$ cat config.mk
export PLATFORM = asap7
export DESIGN_NAME = wash_cycle_ctrl
export DESIGN_NICKNAME = d
export VERILOG_FILES = /design/src/rtl/wash_pkg.sv /design/src/rtl/wash_countdown.sv /design/src/rtl/wash_cycle_ctrl.sv
export SDC_FILE = /design/constraint.sdc
export NUM_CORES = 1
export LEC_CHECK = 0
export BUFFER_PORTS_ARGS = -buffer_cell BUFx4_ASAP7_75t_R
export CORE_ASPECT_RATIO = 0.7
export CORE_MARGIN = 3
export CORE_UTILIZATION = 45
export CORNER = BC
export CTS_CLUSTER_SIZE = 24
export DETAILED_ROUTE_END_ITERATION = 8
export MAX_ROUTING_LAYER = M5
export PLACE_DENSITY = 0.63
export SLEW_MARGIN = 20
export SYNTH_ARGS = -nofsm -noshare
export SYNTH_HDL_FRONTEND = slang
export SYNTH_SLANG_ARGS = --single-unit
$ cat constraint.sdc
# times in ps, capacitances in fF
create_clock -name clk -period 1540 [get_ports clk]
set_input_delay 308 -clock clk [delete_from_list [all_inputs] [get_ports clk]]
set_output_delay 308 -clock clk [all_outputs]
set_load 2 [all_outputs]
$ cat src/rtl/wash_pkg.sv
// Shared configuration, state encoding and per-mode price/duration helpers for the wash controller.
// Mode i defaults: price = PRICE_BASE + i*PRICE_STEP, duration = DUR_BASE + i*DUR_STEP seconds.
package wash_pkg;
  localparam int NUM_MODES  = 4;
  localparam int PRICE_W    = 9;
  localparam int BAL_W      = 10;
  localparam int TIME_W     = 8;
  localparam int PRICE_BASE = 20;
  localparam int PRICE_STEP = 10;
  localparam int DUR_BASE   = 30;
  localparam int DUR_STEP   = 15;
  localparam int FINE_WAIT  = 60;
  localparam int FINE_RATE  = 1;
  localparam int MODE_W     = (NUM_MODES > 1) ? $clog2(NUM_MODES) : 1;

  typedef enum logic [1:0] {
    IDLE = 2'd0,
    RUN  = 2'd1,
    DONE = 2'd2
  } state_e;

  function automatic logic [PRICE_W-1:0] def_price(input int unsigned i);
    return PRICE_W'(PRICE_BASE + i * PRICE_STEP);
  endfunction

  function automatic logic [TIME_W-1:0] dur(input int unsigned i);
    return TIME_W'(DUR_BASE + i * DUR_STEP);
  endfunction

  // Out-of-range selections fall back to mode 0.
  function automatic logic [MODE_W-1:0] mode_idx(input logic [MODE_W-1:0] m);
    return (32'(m) < NUM_MODES) ? m : '0;
  endfunction

  function automatic logic [BAL_W-1:0] sat_add(input logic [BAL_W-1:0] a,
                                               input logic [PRICE_W-1:0] b);
    logic [BAL_W:0] s;
    s = {1'b0, a} + (BAL_W+1)'(b);
    return s[BAL_W] ? '1 : s[BAL_W-1:0];
  endfunction
endpackage

$ cat src/rtl/wash_countdown.sv
// Loadable seconds down-counter: clr beats load beats tick, holds at zero.
// last flags the tick that takes the count from 1 to 0.
module wash_countdown
  import wash_pkg::*;
#(
  parameter int W = TIME_W
) (
  input  logic         clk,
  input  logic         rst_n,
  input  logic         load,
  input  logic [W-1:0] load_val,
  input  logic         tick,
  input  logic         clr,
  output logic [W-1:0] cnt,
  output logic         last
);
  logic [W-1:0] cnt_q, cnt_d;

  always_comb begin
    cnt_d = cnt_q;
    if (clr)
      cnt_d = '0;
    else if (load)
      cnt_d = load_val;
    else if (tick && (cnt_q != '0))
      cnt_d = cnt_q - 1'b1;
  end

  always_ff @(posedge clk or negedge rst_n) begin
    if (!rst_n)
      cnt_q <= '0;
    else
      cnt_q <= cnt_d;
  end

  assign cnt  = cnt_q;
  assign last = tick && (cnt_q == W'(1));
endmodule

$ cat src/rtl/wash_cycle_ctrl.sv
// Wash-cycle sequencer and billing engine: mode pricing, saturating balance, countdown, cancel refunds.
// Overtime fines after DONE are built only when WASH_FINE_EN is defined.
module wash_cycle_ctrl
  import wash_pkg::*;
(
  input  logic               clk,
  input  logic               rst,
  input  logic               tick_1hz,
  input  logic [MODE_W-1:0]  mode_sel,
  input  logic               use_default,
  input  logic               price_wr,
  input  logic [PRICE_W-1:0] price_in,
  input  logic               coin_valid,
  input  logic [PRICE_W-1:0] coin_amt,
  input  logic               start,
  input  logic               cancel,
  input  logic               collect,
  output logic [1:0]         state,
  output logic [BAL_W-1:0]   balance,
  output logic [TIME_W-1:0]  remaining,
  output logic               insufficient,
  output logic               done,
  output logic [PRICE_W-1:0] fine_amt,
  output logic               is_fine
);
  state_e             state_q, state_d;
  logic [BAL_W-1:0]   bal_q, bal_d, bal_coin, fine_ded;
  logic               ins_q, ins_d, fine_block;
  logic [PRICE_W-1:0] tbl_q [NUM_MODES];
  logic [PRICE_W-1:0] tbl_d [NUM_MODES];
  logic [PRICE_W-1:0] lat_price_q, lat_price_d, sel_price, coin_eff, coin_net;
  logic [TIME_W-1:0]  lat_dur_q, lat_dur_d, rem_cnt;
  logic [MODE_W-1:0]  idx;
  logic               rem_load, rem_tick, rem_clr, rem_last;

  assign idx       = mode_idx(mode_sel);
  assign sel_price = use_default ? def_price(32'(idx)) : tbl_q[idx];
  assign coin_eff  = coin_valid ? coin_amt : '0;
  assign bal_coin  = sat_add(bal_q, coin_net);
  // cancel wins over a same-cycle tick, so the countdown never sees both.
  assign rem_tick  = (state_q == RUN) && tick_1hz && !cancel;
  assign rem_clr   = (state_q == RUN) && cancel;

  wash_countdown #(.W(TIME_W)) u_rem (
    .clk      (clk),
    .rst_n    (rst),
    .load     (rem_load),
    .load_val (dur(32'(idx))),
    .tick     (rem_tick),
    .clr      (rem_clr),
    .cnt      (rem_cnt),
    .last     (rem_last)
  );

`ifdef WASH_FINE_EN
  logic [PRICE_W-1:0] fine_q, fine_d, fine_pay;
  logic [PRICE_W:0]   fine_sum;
  logic [TIME_W-1:0]  ot_cnt;
  logic               ot_last_unused;

  // Coins settle an outstanding fine before they reach the balance.
  assign fine_pay   = (coin_eff < fine_q) ? coin_eff : fine_q;
  assign coin_net   = coin_eff - fine_pay;
  assign fine_block = (fine_q != '0);

  wash_countdown #(.W(TIME_W)) u_overtime (
    .clk      (clk),
    .rst_n    (rst),
    .load     (rem_last),
    .load_val (TIME_W'(FINE_WAIT)),
    .tick     (tick_1hz && (state_q == DONE)),
    .clr      (1'b0),
    .cnt      (ot_cnt),
    .last     (ot_last_unused)
  );

  always_comb begin
    fine_d   = fine_q - fine_pay;
    fine_sum = '0;
    fine_ded = '0;
    if (state_q == DONE) begin
      if (tick_1hz && (ot_cnt == '0)) begin
        fine_sum = {1'b0, fine_d} + (PRICE_W+1)'(FINE_RATE);
        fine_d   = fine_sum[PRICE_W] ? '1 : fine_sum[PRICE_W-1:0];
      end
      if (collect) begin
        fine_ded = (BAL_W'(fine_d) < bal_coin) ? BAL_W'(fine_d) : bal_coin;
        fine_d   = fine_d - PRICE_W'(fine_ded);
      end
    end
  end

  always_ff @(posedge clk or negedge rst) begin
    if (!rst)
      fine_q <= '0;
    else
      fine_q <= fine_d;
  end

  assign fine_amt = fine_q;
  assign is_fine  = (fine_q != '0);
`else
  assign coin_net   = coin_eff;
  assign fine_block = 1'b0;
  assign fine_ded   = '0;
  assign fine_amt   = '0;
  assign is_fine    = 1'b0;
`endif

  always_comb begin
    state_d     = state_q;
    bal_d       = bal_coin;
    ins_d       = 1'b0;
    tbl_d       = tbl_q;
    lat_price_d = lat_price_q;
    lat_dur_d   = lat_dur_q;
    rem_load    = 1'b0;
    case (state_q)
      IDLE: begin
        // Affordability is judged on the balance before this cycle's coin.
        if (start) begin
          if (!fine_block && (bal_q >= BAL_W'(sel_price))) begin
            bal_d       = bal_coin - BAL_W'(sel_price);
            lat_price_d = sel_price;
            lat_dur_d   = dur(32'(idx));
            rem_load    = 1'b1;
            state_d     = RUN;
          end else begin
            ins_d = 1'b1;
          end
        end
        if (price_wr)
          tbl_d[idx] = price_in;
      end
      RUN: begin
        if (cancel) begin
          state_d = IDLE;
          if (rem_cnt > (lat_dur_q >> 1))
            bal_d = sat_add(bal_coin, lat_price_q >> 1);
        end else if (rem_last) begin
          state_d = DONE;
        end
      end
      DONE: begin
        if (collect) begin
          state_d = IDLE;
          bal_d   = bal_coin - fine_ded;
        end
      end
      default: state_d = IDLE;
    endcase
  end

  always_ff @(posedge clk or negedge rst) begin
    if (!rst) begin
      state_q     <= IDLE;
      bal_q       <= '0;
      ins_q       <= 1'b0;
      lat_price_q <= '0;
      lat_dur_q   <= '0;
      for (int i = 0; i < NUM_MODES; i++)
        tbl_q[i] <= def_price(i);
    end else begin
      state_q     <= state_d;
      bal_q       <= bal_d;
      ins_q       <= ins_d;
      lat_price_q <= lat_price_d;
      lat_dur_q   <= lat_dur_d;
      tbl_q       <= tbl_d;
    end
  end

  assign state        = state_q;
  assign balance      = bal_q;
  assign remaining    = rem_cnt;
  assign insufficient = ins_q;
  assign done         = (state_q == DONE);
endmodule
==> metrics.txt <==
Inst Count DP=833; Top FF cell, synth=DFFASRHQNx1; CTS root buffer=BUFx4; PwrDens=7190 nW/um2; Setup Fix Bufs, Post-CTS=0; worst setup path startpoint=coin_valid; Worst VDD drop=2.29 mV; min cycle time layout=approximately 710 ps; Die Ht=17.5 um; nets=795; Min-Delay Path Class=reg -> reg; Final Routed Wirelength=2.11 mm; largest family of logic cells by synthesized area=compound AO/OA/AOI/OAI gates; CP max FO=25; final design area excluding fillers=approximately 95 um2; Buffers on Ports=50; Ys Warns=1; CP endpoint=balance[1]$_DFF_PN0_; Initial Utilization=0.470; post-route insts no fill=849; DP HPWL=1.64 mm; outcome=finished clean; skew final=4.24 ps; via count=6,502; Slew Viols, Final=0; Residual DRC=0; CTS Sinks=71; Worst-Skew Late Latency=49 ps; adder-cell area share of the yosys netlist=0.0433; Cell variety after synth=47; Post-Syn Area per Cell=0.128 um2; DR iter-0 viols=184; CTS max path bufs=2; full die area=394 um2; relative slew slack=0.431; reg-to-reg startpoint=balance[0]$_DFF_PN0_; # IOs=61; H-tree Lvls=3; placed inst area=92.6 um2; Post-CTS Resized=0; fin crit share=0.460; Worst-Margin Slew=182 ps; Num CTS Buffers=9; DR WL/cell=2.49 um; compound-gate portion of the synthesized area=0.275; Synth Register Bits=71; Leak Pwr=52.2 nW; first-pass GRT wire length=3.22 mm; fmax=1410 MHz; fillers=roughly 1,000; DR vias/cell=7.66; diode count=0; Total Routing Usage GR=0.0822; max cap viols=0; row count=41; worst reg2reg endpoint=balance[7]$_DFF_PN0_; Fin. Hold Viols=0; CTS tree=done; Setup crit start kind=input port; Finish-stage setup viols=0; post-route setup TNS=0 ps; share of post-route cells with drive strength above 1=0.332; ys async rst share=1.00; final worst slack=832 ps; mapped cell area=85.5 um2; Synth Instances=667; Post-CTS Hold Buffers=0; Req. time, crit path=1583 ps; flop-to-flop setup slack=roughly 1100 ps; RSZ-0062 raised after global routing=false; grt ovf=0; Worst-path clk slew=approximately 19 ps; Final ANT Viol Nets=0; largest net degree at the start of global routing=72; post-synthesis sequential area ratio=0.315; area share of xor/xnor cells in the synthesized design=0.0623; simple-gate portion of the synthesized area=0.223; pre-CTS setup slack=788 ps; Final GP Congestion=about 0.65; worst setup path class=in -> reg; R2R depth=17; Core Area=around 180 um2; number of global-route vias before repair=5,795; CP arrival=751 ps; First-pass DRT Iterations=4; area grow syn2layout=10.6%; die width=22.5 um; critical path endpoint category=register
[critical path: stages]
cell and delay, ps:
BUFx4 30, AND2x2 26, FAx1 38, INVx1 15, OA211x2 27, AO221x1 26
AO221x1 39, AOI21x1 17, INVx1 14, FAx1 27, AO22x1 25, OA211x2 23
OAI21x1 14, AO32x2 37, OR4x1 27, OA211x2 27, AO221x1 23
[final cells by class]
type	instances	area [um2]	share of cell area
multi-input cells	481	51.6	0.546
flip-flops and latches	71	26.9	0.285
repair buffers	50	5.10	0.0540
tie cells	81	3.54	0.0375
inverters	68	3.11	0.0329
well taps	82	2.39	0.0253
clock buffers	13	1.63	0.0173
clock inverters	3	0.262	0.00278
[metrics by stage]
stage                     total power [mW]   util  hold slack (ps)
final                                0.680  0.520             37.8
after global routing                 0.704  0.520             38.5
after CTS                            0.678  0.520             37.8
after detailed placement             0.623  0.510             37.3
after global placement               0.621  0.510             37.2
after floorplan                      0.570      -             35.3
[report_power, final]
group          leakage (nW)  switching [mW]  internal, mW
sequential             8.15          0.0388         0.118
clock                  1.53          0.0264        0.0276
combinational          42.5           0.219         0.250
total                  52.2           0.284         0.395
[placed cells by master, fill, tap and decap left out, types with 6 or more instances in the layout]
master	Yosys	final
AND2x2	40	40
AND3x1	21	21
AND4x1	8	8
AND5x1	6	6
AO21x1	73	73
AO221x1	9	9
AO32x1	8	8
AOI21x1	14	14
BUFx4	1	59
DFFASRHQNx1	71	71
INVx1	62	62
MAJx2	22	22
NAND2x1	51	51
NOR2x1	47	47
OA211x2	27	27
OA21x2	43	43
OAI21x1	11	11
OR2x2	9	9
OR3x1	17	17
OR4x1	6	6
TIEHIx1	1	71
TIELOx1	1	10
XNOR2x2	26	26
[flip-flops by register name, summed over array words and instances, names as in the netlist]
signal and count:
tbl_q 36, lat_dur_q 6, balance 10, state 2, lat_price_q 8, insufficient 1, u_rem.cnt 8
[logic make-up (layout without fill, tap and decap cells)]
logic type                 after synthesis  in the layout
adders and majority gates               26             26
DFF                                     71             71
other                                    2             81
buffers and inverters                  113            134
xor gates and xnor gates                33             33
AOI/OAI and AO/OA                      212            212
and+or+nand+nor                        210            210
[how the worst min path moves through the flow]
stage | slack (ps) | cells after the start | start | endpoint
5_1_grt | 39 | 1 | lat_dur_q[3]$_DFFE_PN0P_ | lat_dur_q[3]$_DFFE_PN0P_
6_report | 38 | 1 | lat_dur_q[3]$_DFFE_PN0P_ | lat_dur_q[3]$_DFFE_PN0P_
3_5_place_dp | 37 | 1 | lat_dur_q[3]$_DFFE_PN0P_ | lat_dur_q[3]$_DFFE_PN0P_
3_3_place_gp | 37 | 1 | lat_dur_q[3]$_DFFE_PN0P_ | lat_dur_q[3]$_DFFE_PN0P_
4_1_cts | 38 | 1 | lat_dur_q[3]$_DFFE_PN0P_ | lat_dur_q[3]$_DFFE_PN0P_
2_1_floorplan | 35 | 1 | lat_dur_q[3]$_DFFE_PN0P_ | lat_dur_q[3]$_DFFE_PN0P_
[Yosys cell counts (6+ instances only)]
| cell type | number | share of area |
|---|---|---|
| AO32x1 | 8 | 0.011 |
| INVx1 | 62 | 0.032 |
| AND2x2 | 40 | 0.041 |
| AO21x1 | 73 | 0.075 |
| BUFx2 | 32 | 0.027 |
| OA211x2 | 27 | 0.037 |
| OAI21x1 | 11 | 0.015 |
| NAND2x1 | 51 | 0.052 |
| AND3x1 | 21 | 0.021 |
| XNOR2x2 | 26 | 0.049 |
| AND4x1 | 8 | 0.0096 |
| MAJx2 | 22 | 0.034 |
| AO221x1 | 9 | 0.015 |
| DFFASRHQNx1 | 71 | 0.31 |
| OR4x1 | 6 | 0.0072 |
| AOI21x1 | 14 | 0.019 |
| NOR2x1 | 47 | 0.048 |
| AND5x1 | 6 | 0.0082 |
| OA21x2 | 43 | 0.051 |
| BUFx3 | 6 | 0.0061 |
| OR3x1 | 17 | 0.017 |
| OR2x2 | 9 | 0.0092 |
[routing by layer]
layer	track usage	up-vias	wire (um)	part of all wire
M6	-	0	0	0
M5	0.0122	0	58	0.027
M2	0.157	3604	899	0.43
M7	-	-	0	0
M1	-	2406	-	-
M4	0.0269	50	239	0.11
M3	0.112	442	915	0.43
(Power assumes the default switching activity.)
